This run uses the IHP SG13G2 PDK with a modified .lib file. The gates' delay, capacitance and power values were changed, so the results differ from those of the original IHP SG13G2. The other PDK files (.lef, .gds, wire RC) are unchanged.

## src/rtl/dcr_chain_programmer.sv

```systemverilog
// dcr_chain_programmer
// Bit-bangs a parallel configuration word into the digital control register
// chain (sr_clk / sr_data) at CLK_DIV system clocks per sr_clk phase.
// Optional verify pass, enabled by defining DCR_READBACK_EN: the word is
// shifted a second time while the first copy is captured from sr_dout
// into readback, and mismatch flags any difference.
//
// state    | meaning
// ---------+--------------------------------------------------------------
// IDLE     | waiting for start; outputs parked
// SHIFT_LO | sr_clk low, sr_data presents shadow[idx]; readback sampled
// SHIFT_HI | sr_clk high, chain shifts on the rise
// FINISH   | one-cycle done pulse, mismatch resolved
module dcr_chain_programmer #(
  parameter int CHAIN_LEN = 34,
  parameter int CLK_DIV   = 2
) (
  input  logic                 clk,
  input  logic                 reset,
  input  logic                 start,
  input  logic [CHAIN_LEN-1:0] cfg_word,
  output logic                 busy,
  output logic                 done,
  output logic                 mismatch,
  output logic [CHAIN_LEN-1:0] readback,
  output logic                 sr_clk,
  output logic                 sr_data,
  input  logic                 sr_dout
);

  localparam int IW = (CHAIN_LEN > 1) ? $clog2(CHAIN_LEN) : 1;
  localparam int PW = (CLK_DIV > 1) ? $clog2(CLK_DIV) : 1;
  localparam logic [IW-1:0] IDX_LAST = IW'(CHAIN_LEN - 1);
  localparam logic [PW-1:0] PH_LOAD  = PW'(CLK_DIV - 1);

  typedef enum logic [1:0] {
    IDLE     = 2'd0,
    SHIFT_LO = 2'd1,
    SHIFT_HI = 2'd2,
    FINISH   = 2'd3
  } state_t;

  state_t               state_q, state_d;
  logic [CHAIN_LEN-1:0] shadow_q, shadow_d;
  logic [IW-1:0]        idx_q, idx_d;
  logic [IW-1:0]        idx_dec;
  logic [PW-1:0]        phase_q, phase_d;
  logic                 sr_clk_q, sr_clk_d;
  logic                 sr_data_q, sr_data_d;
  logic                 phase_tc;
  logic                 last_pass;
  logic                 hi_end_last_bit;

  // Phase timer is a down-counter; terminal count ends the current phase.
  assign phase_tc        = (phase_q == '0);
  assign idx_dec         = idx_q - IW'(1);
  assign hi_end_last_bit = (state_q == SHIFT_HI) && phase_tc && (idx_q == '0);

`ifdef DCR_READBACK_EN
  logic                 pass_q, pass_d;
  logic [1:0]           sync_q;
  logic                 sync_dout;
  logic                 sample_en;
  logic [CHAIN_LEN-1:0] readback_q, readback_d;
  logic                 mismatch_q, mismatch_d;

  assign sync_dout = sync_q[1];
  assign last_pass = pass_q;
  // Capture at the end of LO in the verify pass: by then the previous
  // rise is 2*CLK_DIV-1 cycles old, enough for the synchronizer.
  assign sample_en = (state_q == SHIFT_LO) && phase_tc && pass_q;

  // Two-flop synchronizer for the chain output.
  always_ff @(posedge clk) begin
    if (reset) begin
      sync_q <= '0;
    end else begin
      sync_q <= {sync_q[0], sr_dout};
    end
  end

  // Pass tracking, readback capture and mismatch resolution.
  always_comb begin
    pass_d     = pass_q;
    readback_d = readback_q;
    mismatch_d = mismatch_q;
    if ((state_q == IDLE) && start) begin
      pass_d     = 1'b0;
      mismatch_d = 1'b0;
    end else if (hi_end_last_bit && !pass_q) begin
      pass_d = 1'b1;
    end else if (hi_end_last_bit && pass_q) begin
      mismatch_d = (readback_q != shadow_q);
    end
    if (sample_en) begin
      readback_d[idx_q] = sync_dout;
    end
  end

  // Readback-side registers.
  always_ff @(posedge clk) begin
    if (reset) begin
      pass_q     <= 1'b0;
      readback_q <= '0;
      mismatch_q <= 1'b0;
    end else begin
      pass_q     <= pass_d;
      readback_q <= readback_d;
      mismatch_q <= mismatch_d;
    end
  end

  assign readback = readback_q;
  assign mismatch = mismatch_q;
`else
  logic unused_sr_dout;

  assign unused_sr_dout = sr_dout;
  assign last_pass      = 1'b1;
  assign readback       = '0;
  assign mismatch       = 1'b0;
`endif

  // Sequencer next-state and registered pin values.
  always_comb begin
    state_d   = state_q;
    shadow_d  = shadow_q;
    idx_d     = idx_q;
    phase_d   = phase_q;
    sr_clk_d  = sr_clk_q;
    sr_data_d = sr_data_q;
    unique case (state_q)
      IDLE: begin
        if (start) begin
          shadow_d  = cfg_word;
          idx_d     = IDX_LAST;
          phase_d   = PH_LOAD;
          sr_clk_d  = 1'b0;
          sr_data_d = cfg_word[CHAIN_LEN-1];
          state_d   = SHIFT_LO;
        end
      end
      SHIFT_LO: begin
        if (phase_tc) begin
          phase_d  = PH_LOAD;
          sr_clk_d = 1'b1;
          state_d  = SHIFT_HI;
        end else begin
          phase_d = phase_q - PW'(1);
        end
      end
      SHIFT_HI: begin
        if (!phase_tc) begin
          phase_d = phase_q - PW'(1);
        end else if (idx_q != '0) begin
          idx_d     = idx_dec;
          phase_d   = PH_LOAD;
          sr_clk_d  = 1'b0;
          sr_data_d = shadow_q[idx_dec];
          state_d   = SHIFT_LO;
        end else if (!last_pass) begin
          idx_d     = IDX_LAST;
          phase_d   = PH_LOAD;
          sr_clk_d  = 1'b0;
          sr_data_d = shadow_q[CHAIN_LEN-1];
          state_d   = SHIFT_LO;
        end else begin
          sr_clk_d = 1'b0;
          state_d  = FINISH;
        end
      end
      FINISH: begin
        state_d = IDLE;
      end
      default: begin
        state_d = IDLE;
      end
    endcase
  end

  // Sequencer registers.
  always_ff @(posedge clk) begin
    if (reset) begin
      state_q   <= IDLE;
      shadow_q  <= '0;
      idx_q     <= '0;
      phase_q   <= '0;
      sr_clk_q  <= 1'b0;
      sr_data_q <= 1'b0;
    end else begin
      state_q   <= state_d;
      shadow_q  <= shadow_d;
      idx_q     <= idx_d;
      phase_q   <= phase_d;
      sr_clk_q  <= sr_clk_d;
      sr_data_q <= sr_data_d;
    end
  end

  assign busy    = (state_q == SHIFT_LO) || (state_q == SHIFT_HI);
  assign done    = (state_q == FINISH);
  assign sr_clk  = sr_clk_q;
  assign sr_data = sr_data_q;

endmodule

```

## config.mk

```make
export PLATFORM = ihp-sg13g2
export DESIGN_NAME = dcr_chain_programmer
export DESIGN_NICKNAME = d
export VERILOG_FILES = /design/src/rtl/dcr_chain_programmer.sv
export SDC_FILE = /design/constraint.sdc
export NUM_CORES = 1
export LEC_CHECK = 0
export ABC_AREA = 1
export BUFFER_PORTS_ARGS = -buffer_cell sg13g2_buf_2
export CAP_MARGIN = 20
export CORE_MARGIN = 35
export CORE_UTILIZATION = 54
export CTS_CLUSTER_DIAMETER = 40
export DETAILED_ROUTE_END_ITERATION = 8
export GPL_ROUTABILITY_DRIVEN = 0
export LIB_FILES = /design/modified/sg13g2_stdcell_typ_1p20V_25C.lib
export PLACE_DENSITY = 0.82
export SYNTH_ARGS = -nofsm -noshare
export SYNTH_HDL_FRONTEND = slang
export SYNTH_SLANG_ARGS = --single-unit
export TNS_END_PERCENT = 20
```

## constraint.sdc

```tcl
create_clock -name clk -period 1.8 [get_ports clk]
set_input_delay 0.27 -clock clk [delete_from_list [all_inputs] [get_ports clk]]
set_output_delay 0.27 -clock clk [all_outputs]
set_load 0.05 [all_outputs]
```

## ihp-sg13g2_excerpts/config.mk

```make
# Excerpt of ihp-sg13g2/config.mk
# The design's config.mk overrides what is set with ?=.
export DONT_USE_CELLS += \
sg13g2_lgcp_1 \
sg13g2_sighold \
sg13g2_slgcp_1 \
sg13g2_dfrbp_2
export IO_PLACER_V ?= Metal2
export IO_PLACER_H ?= Metal3
export MIN_ROUTING_LAYER    ?= Metal2
export MAX_ROUTING_LAYER    ?= Metal5
```

## ihp-sg13g2_excerpts/tech.lef

```lef
# Excerpt of ihp-sg13g2/lef/sg13g2_tech.lef
LAYER Metal2
  TYPE ROUTING ;
  DIRECTION VERTICAL ;
  PITCH 0.48 ;
  WIDTH 0.20 ;
END Metal2
LAYER Metal3
  TYPE ROUTING ;
  DIRECTION HORIZONTAL ;
  PITCH 0.42 ;
  WIDTH 0.20 ;
END Metal3
LAYER Metal4
  TYPE ROUTING ;
  DIRECTION VERTICAL ;
  PITCH 0.48 ;
  WIDTH 0.20 ;
END Metal4
LAYER Metal5
  TYPE ROUTING ;
  DIRECTION HORIZONTAL ;
  PITCH 0.42 ;
  WIDTH 0.20 ;
END Metal5
# Excerpt of ihp-sg13g2/lef/sg13g2_stdcell.lef
SITE CoreSite
  CLASS CORE ;
  SIZE 0.48 BY 3.78 ;
END CoreSite
```

## ihp-sg13g2_excerpts/setRC.tcl

```tcl
# Excerpt of ihp-sg13g2/setRC.tcl
# Resistance in kohm and capacitance in pF, per um of wire. Final timing uses extracted values instead.
set_layer_rc -layer Metal2 -resistance 2.53519E-03 -capacitance 1.69121E-04
set_layer_rc -layer Metal3 -resistance 1.54329E-03 -capacitance 1.82832E-04
set_layer_rc -layer Metal4 -resistance 6.31424E-04 -capacitance 1.66454E-04
set_layer_rc -layer Metal5 -resistance 6.84051E-04 -capacitance 8.57431E-05
set_wire_rc -signal -resistance 2.07259E-03 -capacitance 1.73072E-04
set_wire_rc -clock -resistance 2.48603E-03 -capacitance 1.44812E-04
```

## ihp-sg13g2_excerpts/modified/cells.lib

```liberty
/* modified .lib (not the original values) */
/* Excerpt of the modified library that the flow read. Cells: for some kinds of gate, the type with
   the most instances after synthesis (run 1). Some cells of the worst setup path after layout (run
   1) are included. Delay tables are given for some arcs of that path, cut to the rows and columns
   near its slews and loads. Of an arc's conditions, only those that set its delay on the path are
   kept. Further tables are examples, with their first few index points only. Everything else is
   left out. */
/* /design/modified/sg13g2_stdcell_typ_1p20V_25C.lib (modified) */
library (sg13g2_stdcell_typ_1p20V_25C) {
  delay_model : table_lookup;
  capacitive_load_unit (1,pf);
  leakage_power_unit : "1pW";
  time_unit : "1ns";
  voltage_unit : "1V";
  nom_voltage : 1.2;
  power_lut_template (POWER_7x7ds1) {
    variable_1 : input_transition_time;
    variable_2 : total_output_net_capacitance;
  }
  lu_table_template (TIMING_DELAY_7x7ds1) {
    variable_1 : input_net_transition;
    variable_2 : total_output_net_capacitance;
  }
  power_lut_template (passive_POWER_7x1ds1) {
    variable_1 : input_transition_time;
  }
  cell (sg13g2_a21oi_1) {
    area : 9.072;
    cell_leakage_power : 116.767;
    pin (Y) {
      direction : "output";
      function : "!((A1*A2)+B1)";
    }
    pin (A1) {
      direction : "input";
      capacitance : 0.00217002;
    }
    pin (A2) {
      direction : "input";
      capacitance : 0.00219563;
    }
    pin (B1) {
      direction : "input";
      capacitance : 0.00207237;
    }
  }
  cell (sg13g2_a22oi_1) {
    area : 10.8486;
    pin (Y) {
      direction : "output";
      function : "!((A1*A2)+(B1*B2))";
      timing () {
        related_pin : "B2";
        timing_sense : negative_unate;
        timing_type : combinational;
        when : "(A1 * !A2)";
        cell_fall (TIMING_DELAY_7x7ds1) {
          index_1 ("0.0186, 0.0966, 0.174");
          index_2 ("0.001, 0.0234");
          values ( \
            "0.0546723, 0.203043", \
            "0.0945635, 0.269262", \
            "0.117203, 0.326313" \
          );
        }
      }
    }
    pin (A1) {
      direction : "input";
      capacitance : 0.0022346;
    }
    pin (A2) {
      direction : "input";
      capacitance : 0.0022289;
    }
    pin (B1) {
      direction : "input";
      capacitance : 0.00218727;
    }
    pin (B2) {
      direction : "input";
      capacitance : 0.00217108;
    }
  }
  cell (sg13g2_and2_1) {
    area : 9.072;
    cell_leakage_power : 167.884;
    pin (X) {
      direction : "output";
      function : "(A*B)";
      timing () {
        related_pin : "A";
        timing_sense : positive_unate;
        timing_type : combinational;
        cell_rise (TIMING_DELAY_7x7ds1) {
          index_1 ("0.0186, 0.0966, 0.174");
          index_2 ("0.001, 0.0234, 0.039");
          values ( \
            "0.0709383, 0.144538, 0.1913", \
            "0.105381, 0.180022, 0.226703", \
            "0.127984, 0.203509, 0.250431" \
          );
        }
      }
    }
    pin (A) {
      direction : "input";
      capacitance : 0.00249171;
    }
    pin (B) {
      direction : "input";
      capacitance : 0.0024854;
    }
  }
  cell (sg13g2_buf_1) {
    area : 7.2576;
    cell_leakage_power : 67.2934;
    pin (X) {
      direction : "output";
      function : "A";
      timing () {
        related_pin : "A";
        timing_sense : positive_unate;
        timing_type : combinational;
        cell_rise (TIMING_DELAY_7x7ds1) {
          index_1 ("0.174, 0.3294, 0.6408");
          index_2 ("0.001, 0.0234");
          values ( \
            "0.157758, 0.259584", \
            "0.20202, 0.30811", \
            "0.261525, 0.378492" \
          );
        }
      }
      internal_power () {
        related_pin : "A";
        rise_power (POWER_7x7ds1) {
          index_1 ("0.0186, 0.0966");
          index_2 ("0.001, 0.0234, 0.039");
          values ( \
            "0.00657158, 0.00704308, 0.00703097", \
            "0.00625951, 0.00664598, 0.0067343" \
          );
        }
      }
    }
    pin (A) {
      direction : "input";
      capacitance : 0.00194652;
    }
  }
  cell (sg13g2_dfrbpq_1) {
    area : 48.9888;
    cell_leakage_power : 571.778;
    pin (Q) {
      direction : "output";
      function : "IQ";
      timing () {
        related_pin : "CLK";
        timing_sense : non_unate;
        timing_type : rising_edge;
        cell_fall (TIMING_DELAY_7x7ds1) {
          index_1 ("0.0186, 0.0966");
          index_2 ("0.0234, 0.039");
          values ( \
            "0.282309, 0.329037", \
            "0.333252, 0.380164" \
          );
        }
      }
    }
    pin (CLK) {
      direction : "input";
      capacitance : 0.00265889;
      internal_power () {
        rise_power (passive_POWER_7x1ds1) {
          index_1 ("0.0186, 0.0966");
          values ( \
            "0.00927931, 0.00895482" \
          );
        }
      }
    }
    pin (D) {
      direction : "input";
      capacitance : 0.00136284;
    }
    pin (RESET_B) {
      direction : "input";
      capacitance : 0.00488319;
    }
    ff (IQ,IQN) {
      clear : "RESET_B'";
      clocked_on : "CLK";
      next_state : "D";
    }
  }
  cell (sg13g2_inv_1) {
    area : 5.4432;
    cell_leakage_power : 54.8128;
    pin (Y) {
      direction : "output";
      function : "!(A)";
      timing () {
        related_pin : "A";
        timing_sense : negative_unate;
        timing_type : combinational;
        cell_rise (TIMING_DELAY_7x7ds1) {
          index_1 ("0.0186, 0.0966, 0.174");
          index_2 ("0.001, 0.0234");
          values ( \
            "0.0267341, 0.110366", \
            "0.0517834, 0.165593", \
            "0.0642971, 0.209339" \
          );
        }
      }
    }
    pin (A) {
      direction : "input";
      capacitance : 0.00283878;
    }
  }
  cell (sg13g2_nand2_1) {
    area : 7.2576;
    cell_leakage_power : 93.4324;
    pin (Y) {
      direction : "output";
      function : "!(A*B)";
    }
    pin (A) {
      direction : "input";
      capacitance : 0.00282821;
    }
    pin (B) {
      direction : "input";
      capacitance : 0.00291856;
    }
  }
  cell (sg13g2_nand2_2) {
    area : 10.8864;
    pin (Y) {
      direction : "output";
      function : "!(A*B)";
      timing () {
        related_pin : "A";
        timing_sense : negative_unate;
        timing_type : combinational;
        cell_fall (TIMING_DELAY_7x7ds1) {
          index_1 ("0.0966, 0.174, 0.3294");
          index_2 ("0.001, 0.0468");
          values ( \
            "0.0837024, 0.292202", \
            "0.10399, 0.35405", \
            "0.131297, 0.451357" \
          );
        }
      }
    }
    pin (A) {
      direction : "input";
      capacitance : 0.00547979;
    }
    pin (B) {
      direction : "input";
      capacitance : 0.00559887;
    }
  }
  cell (sg13g2_nor2_1) {
    area : 7.2576;
    cell_leakage_power : 86.2404;
    pin (Y) {
      direction : "output";
      function : "!(A+B)";
      internal_power () {
        related_pin : "B";
        rise_power (POWER_7x7ds1) {
          index_1 ("0.0186, 0.0966, 0.174");
          index_2 ("0.001, 0.0234");
          values ( \
            "0.00242614, 0.00287993", \
            "0.00233554, 0.00260482", \
            "0.0025029, 0.0025808" \
          );
        }
      }
    }
    pin (A) {
      direction : "input";
      capacitance : 0.00243254;
    }
    pin (B) {
      direction : "input";
      capacitance : 0.00233525;
    }
  }
  cell (sg13g2_nor2_2) {
    area : 10.8864;
    pin (Y) {
      direction : "output";
      function : "!(A+B)";
      timing () {
        related_pin : "A";
        timing_sense : negative_unate;
        timing_type : combinational;
        cell_rise (TIMING_DELAY_7x7ds1) {
          index_1 ("0.0186, 0.0966");
          index_2 ("0.0234, 0.039, 0.0648, 0.108");
          values ( \
            "0.117885, 0.168232, 0.251128, 0.389682", \
            "0.151957, 0.203187, 0.286552, 0.425537" \
          );
        }
      }
    }
    pin (A) {
      direction : "input";
      capacitance : 0.00464266;
    }
    pin (B) {
      direction : "input";
      capacitance : 0.00448346;
    }
  }
  cell (sg13g2_nor3_2) {
    area : 16.3296;
    pin (Y) {
      direction : "output";
      function : "!(A+B+C)";
      timing () {
        related_pin : "B";
        timing_sense : negative_unate;
        timing_type : combinational;
        cell_rise (TIMING_DELAY_7x7ds1) {
          index_1 ("0.0186, 0.0966, 0.174, 0.3294");
          index_2 ("0.001, 0.0468");
          values ( \
            "0.0718142, 0.299028", \
            "0.0990604, 0.331322", \
            "0.115224, 0.360389", \
            "0.135217, 0.41589" \
          );
        }
      }
    }
    pin (A) {
      direction : "input";
      capacitance : 0.00460775;
    }
    pin (B) {
      direction : "input";
      capacitance : 0.00460144;
    }
    pin (C) {
      direction : "input";
      capacitance : 0.00445748;
    }
  }
  cell (sg13g2_o21ai_1) {
    area : 9.072;
    cell_leakage_power : 101.312;
    pin (Y) {
      direction : "output";
      function : "!((A1+A2)*B1)";
      timing () {
        related_pin : "A1";
        timing_sense : negative_unate;
        timing_type : combinational;
        cell_rise (TIMING_DELAY_7x7ds1) {
          index_1 ("0.0186, 0.0966");
          index_2 ("0.001, 0.0234, 0.039");
          values ( \
            "0.0828835, 0.277297, 0.41042", \
            "0.118232, 0.31748, 0.450953" \
          );
        }
      }
    }
    pin (A1) {
      direction : "input";
      capacitance : 0.0023938;
    }
    pin (A2) {
      direction : "input";
      capacitance : 0.00237183;
    }
    pin (B1) {
      direction : "input";
      capacitance : 0.00227884;
    }
  }
  cell (sg13g2_tiehi) {
    area : 7.2576;
    cell_leakage_power : 36.5816;
    pin (L_HI) {
      direction : "output";
      function : "1";
    }
  }
  cell (sg13g2_xnor2_1) {
    area : 14.5152;
    cell_leakage_power : 194.767;
    pin (Y) {
      direction : "output";
      function : "!(A^B)";
      timing () {
        related_pin : "A";
        timing_sense : non_unate;
        timing_type : combinational;
        cell_rise (TIMING_DELAY_7x7ds1) {
          index_1 ("0.0186, 0.0966");
          index_2 ("0.001, 0.0234, 0.039");
          values ( \
            "0.0620116, 0.212513, 0.315036", \
            "0.0934091, 0.249185, 0.352122" \
          );
        }
      }
    }
    pin (A) {
      direction : "input";
      capacitance : 0.00489096;
    }
    pin (B) {
      direction : "input";
      capacitance : 0.00442683;
    }
  }
}
```

(results with the modified .lib)
; Word-level counts from Yosys, hierarchy flattened
; Cells that the tools add are included.
[word_totals]
ff_bits = 45
elab_cells = 50
output_inout_bits = 39
in_bits = 38
[classes]
n_eq_ne = 7
reduce_logical = 10
order_cmp = 1
n_addsub = 2
mux = 24
[op_table]
columns = operator, n
row1 = two-way mux 6 bit, 3
row2 = case mux 6 bit (2 select lines), 1
row3 = two-way mux 1 bit, 11
row4 = two-way mux 2 bit, 4
row5 = case mux 2 bit (4 select lines), 1
row6 = AND reduction 4 bit, 2
row7 = "< comparator 6 x 7 -> 1 bit, second input constant", 1
row8 = binary-select mux 1 bit (select 6 bit), 1
row9 = "inequality test 2 bit, second input constant", 3
row10 = case mux 1 bit (3 select lines), 2
row11 = nonzero test 6 bit, 1
row12 = "subtractor 6 x 1 -> 6 bit, second input constant", 1
row13 = "equality test 2 bit, second input constant", 2
row14 = AND reduction 2 bit, 2
row15 = AND reduction 3 bit, 1
row16 = nonzero test 3 bit, 1
row17 = "equality test 2 x 1 -> 1 bit, second input constant", 1
row18 = zero test 2 bit, 1
row19 = "inequality test 2 x 1 -> 1 bit, second input constant", 1
row20 = case mux 1 bit (2 select lines), 1
row21 = nonzero test 2 bit, 1
row22 = logical OR 1 bit, 1
row23 = "subtractor 1 bit, second input constant", 1

; Longest topological paths before layout
; Gate-level depths: netlist (run 1).
[logic_depth]
ltp_word = 6
depth_mapped = 12
ltp_nobuf = 11

; Worst setup path after synthesis (run 1)
; Ideal clock, no wire load.
[synth_path]
path_kind = register to register
startpoint = register idx_q[0]
endpoint = register idx_q[0]
stages_incl_launch_ff = 10
synth_period_minus_slack_ns = 1.314
arrival_time_ns = 1.133
setup_time_ns = 0.181
slack_ns = 0.486
cell_sequence = dfrbpq_1 -> nor3_2 -> nand2_2 -> nor3_2 -> nor3_2 -> nor2_2 -> inv_4 -> nor2_2 -> inv_1 -> a21oi_2
[synth_between]
elab_chain_cells = 4
[synth_lines]
columns = element, line_no
row1 = from (decl), 45  ; logic [IW-1:0] idx_q, idx_d;
row2 = from (signal assigned), 193  ; idx_q <= idx_d;
row3 = subtractor 6 x 1 -> 6 bit, 56  ; assign idx_dec = idx_q - IW'(1);
row4 = two-way mux 6 bit, 155  ; end else if (idx_q != '0) begin
row5 = two-way mux 6 bit, 153  ; if (!phase_tc) begin
row6 = case mux 6 bit (2 select lines), 132  ; unique case (state_q)
; Parallel ways exist; a longest one is shown, timed or not. The select of a mux whose other input is x is not followed.
; A chain may end at the register's enable or synchronous reset.

; Final worst setup path (run 1)
[layout_path]
startpoint = register idx_q[1]
endpoint = register idx_q[3]
; Same word-level chain as after synthesis.

; Cells and area after synthesis (run 1), for the excerpt's cell types
[synth_cell_usage]
columns = lib_cell, n, total_area_um2
row1 = nor2_1, 107, 776.6
row2 = dfrbpq_1, 45, 2204.5
row3 = buf_1, 43, 312.1
row4 = inv_1, 25, 136.1
row5 = a21oi_1, 11, 99.8
row6 = nand2_1, 10, 72.6
row7 = o21ai_1, 8, 72.6
row8 = a22oi_1, 5, 54.2
row9 = nor2_2, 4, 43.5
row10 = nor3_2, 3, 49.0
row11 = xnor2_1, 3, 43.5
row12 = nand2_2, 2, 21.8
row13 = and2_1, 2, 18.1
row14 = tiehi, 1, 7.3
row15 = types not in the excerpt (11), 82, 769.3
row16 = total, 351, 4681.0

; Worst setup path after layout (run 1), arc by arc
; With extracted wires. A load is pins plus wire; the timer also models wire resistance, so a delay can differ from the table's value at that load.
[layout_path_start]
path_kind = register to register
launch_clk_at_ns = 0.3619
[layout_path_arcs]
columns = lib_cell, pins, edge_in_out, input_wire_delay_ns, input_slew_ns, output_load_pF, cell_delay_ns, out_arrival_ns
row1 = dfrbpq_1, CLK->Q, rise->fall, 0.0000, 0.0713, 0.0243, 0.3193, 0.6812
row2 = nor3_2, B->Y, fall->rise, 0.0002, 0.1085, 0.0166, 0.1810, 0.8624
row3 = nand2_2, A->Y, rise->fall, 0.0002, 0.1607, 0.0155, 0.1775, 1.0401
row4 = nor3_2, C->Y, fall->rise, 0.0002, 0.1342, 0.0124, 0.1458, 1.1861
row5 = nor3_2, C->Y, rise->fall, 0.0001, 0.1367, 0.0161, 0.0875, 1.2736
row6 = nor2_2, A->Y, fall->rise, 0.0002, 0.0672, 0.0402, 0.1936, 1.4674
row7 = buf_1, A->X, rise->rise, 0.0001, 0.2020, 0.0059, 0.1883, 1.6557
row8 = a22oi_1, B2->Y, rise->fall, 0.0000, 0.0602, 0.0032, 0.0916, 1.7474
row9 = nor2_1, B->Y, fall->rise, 0.0000, 0.1067, 0.0055, 0.0997, 1.8471
[layout_capture]
arrival_time_ns = 1.8471
required_ns = 1.9854
slack_ns = 0.1383

(results with the modified .lib)
==> impl_results.md, run 1 <==
- Status: completed
- CP Data Arrival Time: ~1.9 ns
- Drt initial violations: 80
- Max-fanout violation count: 0
- Share of cells above drive strength 1: between 15 and 20%
- Grt ovf: 0
- Clock root cell: buf_4
- Depth of the most critical reg-to-reg path: 8
- Total number of vias: 2170
- Cell at the slowest stage of the critical path: dfrbpq_1
- Power per cell area: 540 mW/mm²
- Residual DRC: 0
- Max Cap Violations: 0
- Per-cell routed wire length: ~22 µm
- Actual slew at the worst max-slew pin: roughly 0.28 ns
- Post-Syn Area: approximately 0.0047 mm²
- Worst skew pair latency: between 0.3 and 0.4 ns
- CORE AREA: around 0.008 mm²
- Post-CTS Resized: 0
- Maximum VDD drop: about 3.5 mV
- TritonRoute pass-1 iters: 4
- Sequential area share after synthesis: 47.1%
- Hold_ws: about 0.14 ns
- FF+latch count, synth: 45
- Skew final: roughly 0.0059 ns
- First-pass GRT wire length: about 15000 µm
- Slowest stage delay, CP: 0.32 ns
- Input/output buffers: 40
- Setup TNS Final: 0 ns
- Clk slew on worst S/H paths: around 0.070 ns
- Largest net degree at the start of global routing: 9
- Multi-input logic area: 0.00193 mm²
- RSZ-0062 raised after global routing: no
- Synth Area per Inst: roughly 13 µm²
- Ant diodes: 0
- Maximum clock rate: approximately 600 MHz
- Vias/cell: 4.73
- Top-count cell post-synth: nor2_1
- Boundary Pins: between 70 and 80
- Worst setup EP type: register
- CP cell instances: nor3_2 > nand2_2 > nor3_2 > nor3_2 > nor2_2 > buf_1 > a22oi_1 > nor2_1
- Area growth syn-to-layout: 19.4%
- Hold Path Class: in2reg
- Post-synth top flop: dfrbpq_1
- Die width: 163 µm
- Synth area leaders: dfrbpq_1 47%, nor2_1 17%, nor3_1 9.5%
- Leakage: 127 nW
- Critical Path Fanout Max: 8
- Hold Vio Cnt, Final: 0
- Sequential cell area: around 0.0022 mm²
- CTS tree: done
- Mapped Cells: approximately 350
- Worst path required time: around 2 ns
- Post-placement cell count: 447
- Final wirelength: a little over 10000 µm
- FP Rows: 23
- Critical path's most frequent cell: nor3_2
- Clock Tree Buf Depth: 2
- GRT Util Overall: between 5 and 6%
- Nets: 496
- Setup violators final: 0
- Kind of critical path: reg2reg
- Cts bufs inserted: 9
- Die ar.: roughly 0.027 mm²
- Nature of the critical path startpoint: register
- Pins over their slew limit: 0
- Final worst path period share: between 90% and 100%
- # fillers: about 450
- Worst Hold Depth: 3
- Syn. warnings: 1
- Tap cells: 0
- Synth area leader: dfrbpq_1
- Vias in the first global route: 2286
- Share of the synthesized area in the top cell type: a little under half
- Initial antenna violation count: 0
- Initial Utilization: 58.1%
- DP HPWL: approximately 8600 µm
- Fin cells: 459
- H-Tree Depth: 3
- # clock sinks: 45
- Post-synth top cells: 107 x nor2_1, 49 x nor3_1, 45 x dfrbpq_1, 43 x buf_1, 25 x inv_1
- Netlist cell types: 25
- Final Util: 69.4%
- Normalized max-slew margin: 88.9%
- # Post-CTS Setup Buffers: 0
- Post-CTS Hold Buffers: 0
- Die Y-Extent: approximately 160 µm
- DRT antenna net count: 0
- Post-layout min period: 1.66 ns
==> final timing paths <==
kind,from,to,slack [ns]
min reg2reg,shadow_q[14]$_SDFFE_PP0P_,shadow_q[14]$_SDFFE_PP0P_,0.40
max reg2reg,idx_q[1]$_SDFFE_PP0P_,idx_q[3]$_SDFFE_PP0P_,0.14
max,idx_q[1]$_SDFFE_PP0P_,idx_q[3]$_SDFFE_PP0P_,0.14
min,cfg_word[15],shadow_q[15]$_SDFFE_PP0P_,0.14
==> area by class of cell <==
class | count | area share [%]
Clock buffer | 9 | 2.34
Clock inverter | 3 | 0.292
Inverter | 28 | 2.92
Multi-Input combinational cell | 228 | 34.6
Sequential cell | 45 | 39.5
Tie cell | 80 | 10.4
Timing Repair Buffer | 66 | 10.0
==> power by group <==
group	internal (mW)	switching (mW)
sequential	1.43	0.101
combinational	0.418	0.646
clock	0.215	0.205
==> layer usage <==
metal   GRT usage, %  vias to the layer above  wire [µm]
Metal4             0                        0        138
Metal5             0                        -          0
Metal1             -                     1245          -
Metal2          13.3                      900       5820
Metal3          7.94                       25       4220
==> registers in the layout, indices dropped and copies added (netlist names) <==
signal    flops
sr_data       1
state_q       2
phase_q       1
sr_clk        1
idx_q         6
shadow_q     34
==> worst max-delay path: cells and delay by family (launching register included) <==
family	cells	cell delay, ns
simple gates	6	0.89
flops	1	0.32
buf+inv	1	0.19
compound gates	1	0.09
==> through the flow <==
step | area [µm²] | power, mW | setup WS (ns)
finish | 5590 | 3.02 | 0.138
global route | 5590 | 3.22 | 0.0159
CTS | 5580 | 3.02 | 0.116
detailed placement | 5430 | 2.61 | 0.142
global placement | 5430 | 2.56 | 0.213
floorplan | 5250 | 2.33 | 0.486
==> layout by cell type, fill, tap and decap left out, drive strengths merged, types with 8 or more instances in the layout <==
master / n
nor2: 111
dfrbpq: 45
nor2b: 20
inv: 31
tielo: 35
buf: 75
a21oi: 13
nand2: 12
nor3: 52
o21ai: 8
tiehi: 45
==> logic make-up after synthesis <==
group           Yosys count  share of synthesized area [%]
compound gates           26                           5.46
xor+xnor                  3                          0.930
buf+inv                  76                           11.4
flops                    45                           47.1
other cells               2                          0.310
simple gates            199                           34.8
Power figures use the tool's default switching activity.
==> run 2, diff against run 1 <==
--- a/config.mk
+++ b/config.mk
@@ -6,15 +6,15 @@
 export NUM_CORES = 1
 export LEC_CHECK = 0
 export ABC_AREA = 1
-export BUFFER_PORTS_ARGS = -buffer_cell sg13g2_buf_2
 export CAP_MARGIN = 20
 export CORE_MARGIN = 35
-export CORE_UTILIZATION = 54
+export CORE_UTILIZATION = 55
 export CTS_CLUSTER_DIAMETER = 40
 export DETAILED_ROUTE_END_ITERATION = 8
+export DONT_BUFFER_PORTS = 1
 export GPL_ROUTABILITY_DRIVEN = 0
 export LIB_FILES = /design/modified/sg13g2_stdcell_typ_1p20V_25C.lib
-export PLACE_DENSITY = 0.82
+export PLACE_DENSITY = 0.73
 export SYNTH_ARGS = -nofsm -noshare
 export SYNTH_HDL_FRONTEND = slang
 export SYNTH_SLANG_ARGS = --single-unit
(results with the modified .lib)
==> run 2 against run 1 <==
Die area fell by 1.0%. Utilization decreased by 2.0 points. Worst setup slack better by 0.018 ns. Worst hold slack got worse by 0.096 ns. Sequential share of layout area increased by 1.4 points. Wire length hardly changed. Sequential power is essentially flat. Critical path depth grew 1. Count of clock-buffer cells in the layout is the same. Critical path type unchanged.
==> impl_results.md, run 2 (synthesis gave the netlist of run 1 again) <==
- Per-cell routed wire length: roughly 24 µm
- Clk slew on worst S/H paths: approximately 0.070 ns
- Normalized max-slew margin: around 87%
- GRT Util Overall: approximately 5.0%
- Top Registers: shadow_q: 34 flops, idx_q: 6 flops, state_q: 2 flops
- Worst skew pair latency: approximately 0.36 ns
- Cts bufs inserted: 9
- Most flop-heavy register: shadow_q
- Routed wl Metal4: approximately 350 µm
- # Post-CTS Setup Buffers: 0
- Largest register FFs: 34
- Wl on Metal2: between 5000 and 6000 µm
- Post-layout min period: ~1.6 ns
- Pins over their slew limit: 0
- Nets: about 470
- Placed cell area: between 0.005 and 0.006 mm²
- Clock power frac: 14.5%
- Clock Tree Buf Depth: 2
- Die width: 162 µm
- Boundary Pins: 77
- Reg power frac: between 50% and 60%
- First-pass GRT wire length: 14500 µm
- Setup TNS Final: 0 ns
- Input/output buffers: 0
- Setup violators final: 0
- Combinational share of power: approximately 33%
- Critical Path Fanout Max: 7
- Worst path required time: 2.00 ns
- Initial antenna violation count: 0
- Final wirelength: 10200 µm
- Ant diodes: 0
- Switching Power: approximately 940 µW
- Max-fanout violation count: 0
- Drt initial violations: 146
- Maximum clock rate: 608 MHz
- Hold Vio Cnt, Final: 0
- Status: completed
- Hold path startpoint: cfg_word[17]
- Total number of vias: about 2100
- Leakage: 137 nW
- Die Y-Extent: 162 µm
- Worst setup EP type: register
- Area growth syn-to-layout: 15.4%
- Internal: between 2 and 2.5 mW
- Setup slack, reg-to-reg: 0.16 ns
- Critical path's most frequent cell: nor3_2
- RR Startpoint: idx_q[0]$_SDFFE_PP0P_
- Grt ovf: 0
- Kind of critical path: reg2reg
- Finished Cell Area: between 0.005 and 0.006 mm²
- DRT antenna net count: 0
- Slowest stage delay, CP: approximately 0.32 ns
- CTS tree: done
- Max Cap Violations: 0
- CP cell instances: nor3_2 > nand2_2 > nor3_2 > nor3_2 > nor2_2 > buf_1 > a21oi_2 > inv_1 > a21oi_1
- Actual slew at the worst max-slew pin: ~0.34 ns
- Power per cell area: 551 mW/mm²
- Skew final: 0.00685 ns
- Most frequent cells in the layout: 107 x nor2_1, 49 x nor3_1, 45 x tiehi
- FP Rows: 23
- CP Data Arrival Time: 1.85 ns
- DP HPWL: roughly 8000 µm
- Vias in the first global route: 2155
- H-Tree Depth: 3
- Initial Utilization: 58.4%
- Maximum VDD drop: roughly 5.6 mV
- Nature of the critical path startpoint: register
- Die ar.: ~0.026 mm²
- Vias/cell: 4.99
- # clock sinks: 45
- RSZ-0062 raised after global routing: no
- Residual DRC: 0
- Commonest non-fill, non-tap cell in the layout: nor2_1
- CP startpoint: idx_q[0]$_SDFFE_PP0P_
- WL Metal3: 4540 µm
- TritonRoute pass-1 iters: 4
- Tap cells: 0
- Share of cells above drive strength 1: roughly 6.3%
- Sw frac: between 30% and 40%
- Hold Path Class: in2reg
- CORE AREA: between 0.008 and 0.009 mm²
- Largest net degree at the start of global routing: between 40 and 50
- Clock root cell: buf_4
- Cell at the slowest stage of the critical path: dfrbpq_2
- Final worst path period share: a little over 90%
## run 2: cell count changes in the layout (fill, tap and decap cells not counted), sizes merged
cell	change
dlygate4sd3	+11
buf	-40
## run 2: per-stage QoR
step / cells / power [mW] / util (%) / hold slack [ns] / setup slack [ns]
3_5_place_dp: 400 / 2.53 / 62.6 / 0.370 / 0.131
4_1_cts: 413 / 2.96 / 64.6 / 0.0180 / 0.0872
6_report: 430 / 2.98 / 67.4 / 0.0404 / 0.156
2_1_floorplan: 429 / 2.33 / - / 0.356 / 0.486
5_1_grt: 430 / 3.18 / 67.4 / 0.000985 / 0.0134
3_3_place_gp: 400 / 2.50 / 62.6 / 0.368 / 0.163
## run 2: worst paths after layout
path	to	depth (start not counted)
worst max register to register	idx_q[5]$_SDFFE_PP0P_	9
worst min-delay path	shadow_q[17]$_SDFFE_PP0P_	2
worst max-delay path	idx_q[5]$_SDFFE_PP0P_	9
worst min register to register	shadow_q[31]$_SDFFE_PP0P_	2
## run 2: worst max-delay path: cells and delay by family (launching register included)
family	cells	cell delay (ns)
buf+inv	2	0.26
flops	1	0.32
compound gates	2	0.16
simple gates	5	0.74
## run 2: power groups by stage
stage	Sequential, mW	Combinational [mW]	Clock [mW]
after floorplan	1.54	0.792	0
after global placement	1.58	0.918	0
after detailed placement	1.59	0.941	0
after CTS	1.56	0.955	0.445
after global routing	1.58	1.12	0.481
final	1.56	0.983	0.432
## run 2: area by class of cell
cell class	instances	area, µm²
clock inverter	3	16.3
tie	80	581
clock buffer	9	131
sequential	45	2210
inverter	28	161
multi-input combinational	228	1930
fill	407	2610
timing repair buffer	37	376
## run 2: routing by layer
layer	GRT usage, %	part of all wire, %	up-vias
Metal1	-	-	1188
Metal2	12.3	52	909
Metal3	8.21	45	44
Metal4	0	3.5	4
Metal5	0	0.35	-
## run 2: timing repair
item / 4_1_cts / 5_1_grt
resized for setup: 0 / 3
setup endpoints to repair: 0 / 4
hold endpoints to repair: 43 / 10
hold buffers: 1 / 10
==> run 3, diff against run 2 <==
--- a/config.mk
+++ b/config.mk
@@ -7,7 +7,6 @@
 export LEC_CHECK = 0
 export ABC_AREA = 1
 export CAP_MARGIN = 20
-export CORE_MARGIN = 35
 export CORE_UTILIZATION = 55
 export CTS_CLUSTER_DIAMETER = 40
 export DETAILED_ROUTE_END_ITERATION = 8
@@ -15,6 +14,7 @@
 export GPL_ROUTABILITY_DRIVEN = 0
 export LIB_FILES = /design/modified/sg13g2_stdcell_typ_1p20V_25C.lib
 export PLACE_DENSITY = 0.73
+export RECOVER_POWER = 25
 export SYNTH_ARGS = -nofsm -noshare
 export SYNTH_HDL_FRONTEND = slang
 export SYNTH_SLANG_ARGS = --single-unit
(results with the modified .lib)
==> run 3 against run 2 <==
Register-to-register slack is essentially flat. Clock power shrank 1%. Critical path type unchanged. Critical path depth is the same. Via count shrank 3.3%. Largest cell class unchanged. Critical endpoint is now idx_q[1]$_SDFFE_PP0P_.
==> impl_results.md, run 3 (synthesis gave the netlist of run 1 again) <==
- Most frequent cells in the layout: 107 x nor2_1, 49 x nor3_1, 45 x tiehi
- Combinational share of power: 33.0%
- Worst path required time: roughly 2.0 ns
- Share of cells above drive strength 1: approximately 6.6%
- Clock Tree Buf Depth: 2
- Per-cell routed wire length: 20.0 µm
- TritonRoute pass-1 iters: 4
- Grt ovf: 0
- Sequential cell area: around 0.0022 mm²
- Max-fanout violation count: 0
- Placed cell area: between 0.005 and 0.006 mm²
- Setup violators final: 0
- Most flop-heavy register: shadow_q
- Hold path startpoint: cfg_word[25]
- Kind of critical path: reg2reg
- Worst Hold Depth: 2
- Worst skew pair latency: around 0.37 ns
- FP Rows: 24
- Largest net degree at the start of global routing: 44
- Final worst path period share: around 92%
- Input/output buffers: 0
- Clock root cell: buf_4
- Multi-input logic area: between 0.0015 and 0.002 mm²
- Initial antenna violation count: 0
- Reg power frac: 52.6%
- Tap cells: 0
- Vias/cell: slightly below 5
- Ant diodes: 0
- Hold EP: shadow_q[25]$_SDFFE_PP0P_
- Cts bufs inserted: 9
- Drt initial violations: slightly below 100
- # Post-CTS Setup Buffers: 0
- Commonest non-fill, non-tap cell in the layout: nor2_1
- GRT Util Overall: between 7 and 8%
- # fillers: approximately 470
- Critical Path Fanout Max: 8
- Area growth syn-to-layout: 13.0%
- Pre-CTS WS: 0.157 ns
- Die ar.: 0.0162 mm²
- Actual slew at the worst max-slew pin: 0.328 ns
- Top Registers: shadow_q: 34 flops, idx_q: 6 flops, state_q: 2 flops
- Critical path's most frequent cell: nor3_2
- Total number of vias: 2074
- Depth of the most critical reg-to-reg path: 9
- Pins over their slew limit: 0
- Setup slack, reg-to-reg: approximately 0.15 ns
- Hold Path Class: in2reg
- Post-layout min period: between 1.5 and 2 ns
- Final worst slack: ~0.15 ns
- Final wirelength: 8500 µm
- Sw frac: 31.4%
- Initial Utilization: a little under three fifths
- CP cell instances: nor3_2 > nand2_2 > nor3_2 > nor3_2 > nor2_2 > buf_1 > nor3_1 > a21oi_1 > nor2_1
- DRT antenna net count: 0
- Internal: a little over 2 mW
- Clock power frac: about 14%
- Cell at the slowest stage of the critical path: dfrbpq_2
- H-Tree Depth: 3
- Clk slew on worst S/H paths: roughly 0.070 ns
- DP HPWL: between 6000 and 7000 µm
- Leakage: approximately 150 nW
- Worst setup EP type: register
- Maximum clock rate: 607 MHz
- Status: completed
- Skew final: between 0.003 and 0.004 ns
- Maximum VDD drop: about 3.2 mV
- Worst reg2reg path endpoint: idx_q[1]$_SDFFE_PP0P_
- Nature of the critical path startpoint: register
- Power per cell area: between 500 and 600 mW/mm²
- RR Startpoint: idx_q[1]$_SDFFE_PP0P_
- Switching Power: ~930 µW
- Hold Vio Cnt, Final: 0
- Finished Cell Area: 0.00529 mm²
- Residual DRC: 0
- Normalized max-slew margin: between 80% and 90%
- CTS tree: done
- Max Cap Violations: 0
- First-pass GRT wire length: 13000 µm
- CP Data Arrival Time: about 1.9 ns
- Die width: about 130 µm
- Vias in the first global route: between 2000 and 2500
- Slowest stage delay, CP: 0.33 ns
- Die Y-Extent: 127 µm
- Nets: around 460
- # clock sinks: between 40 and 50
- Final Power: a little under 3 mW
- CORE AREA: approximately 0.0083 mm²
- Boundary Pins: 77
- Setup TNS Final: 0 ns
- Largest register FFs: 34
- RSZ-0062 raised after global routing: no
run 3: power groups by stage:
stage,clock network (mW),registers (mW),logic (mW)
floorplan,0,1.54,0.792
global placement,0,1.58,0.921
detailed placement,0,1.58,0.942
CTS,0.439,1.56,0.957
global route,0.474,1.58,1.11
finish,0.426,1.56,0.974
run 3: area by class of cell:
| cell class | instances | area share, % |
|---|---|---|
| Tie cell | 80 | 11.0 |
| Sequential cell | 45 | 41.7 |
| Timing Repair Buffer | 32 | 5.01 |
| Clock inverter | 3 | 0.309 |
| Inverter | 28 | 3.05 |
| Multi-Input combinational cell | 228 | 36.5 |
| Clock buffer | 9 | 2.47 |
run 3: metal layers:
| layer | wire length (µm) | part of all wire (%) | GRT usage (%) | vias to the layer above |
|---|---|---|---|---|
| Metal1 | - | - | - | 1179 |
| Metal2 | 4870 | 57 | 19.4 | 870 |
| Metal3 | 3530 | 41 | 10.7 | 25 |
| Metal4 | 98 | 1.2 | 0 | 0 |
| Metal5 | 0 | 0 | 0 | - |
run 3: through the flow:
step	cells	hold slack, ns	utilization, %
finish	425	0.0353	63.6
global route	425	0.00263	63.6
CTS	415	0.0203	62.4
detailed placement	402	0.363	60.5
global placement	402	0.365	60.5
floorplan	429	0.356	-
run 3: critical path, delay by kind of cell, from the launching register on:
kind / cells / cell delay, ns
compound gates: 1 / 0.10
buf+inv: 1 / 0.20
flops: 1 / 0.33
simple gates: 7 / 0.84
run 3: worst max-delay path by stage:
stage               cells after the start                    start                  endpoint
finish                                  9    idx_q[1]$_SDFFE_PP0P_     idx_q[1]$_SDFFE_PP0P_
global route                            7  state_q[1]$_SDFFE_PP0P_  shadow_q[3]$_SDFFE_PP0P_
CTS                                     9    idx_q[1]$_SDFFE_PP0P_     idx_q[1]$_SDFFE_PP0P_
detailed placement                      9    idx_q[1]$_SDFFE_PP0P_     idx_q[1]$_SDFFE_PP0P_
global placement                        9    idx_q[1]$_SDFFE_PP0P_     idx_q[1]$_SDFFE_PP0P_
floorplan                               9    idx_q[0]$_SDFFE_PP0P_     idx_q[0]$_SDFFE_PP0P_
run 3: what timing repair did:
item | in CTS | in global routing
hold buffers | 1 | 2
gates resized for setup | 0 | 3
hold endpoints to repair | 43 | 2
endpoints found under the setup margin | 0 | 4
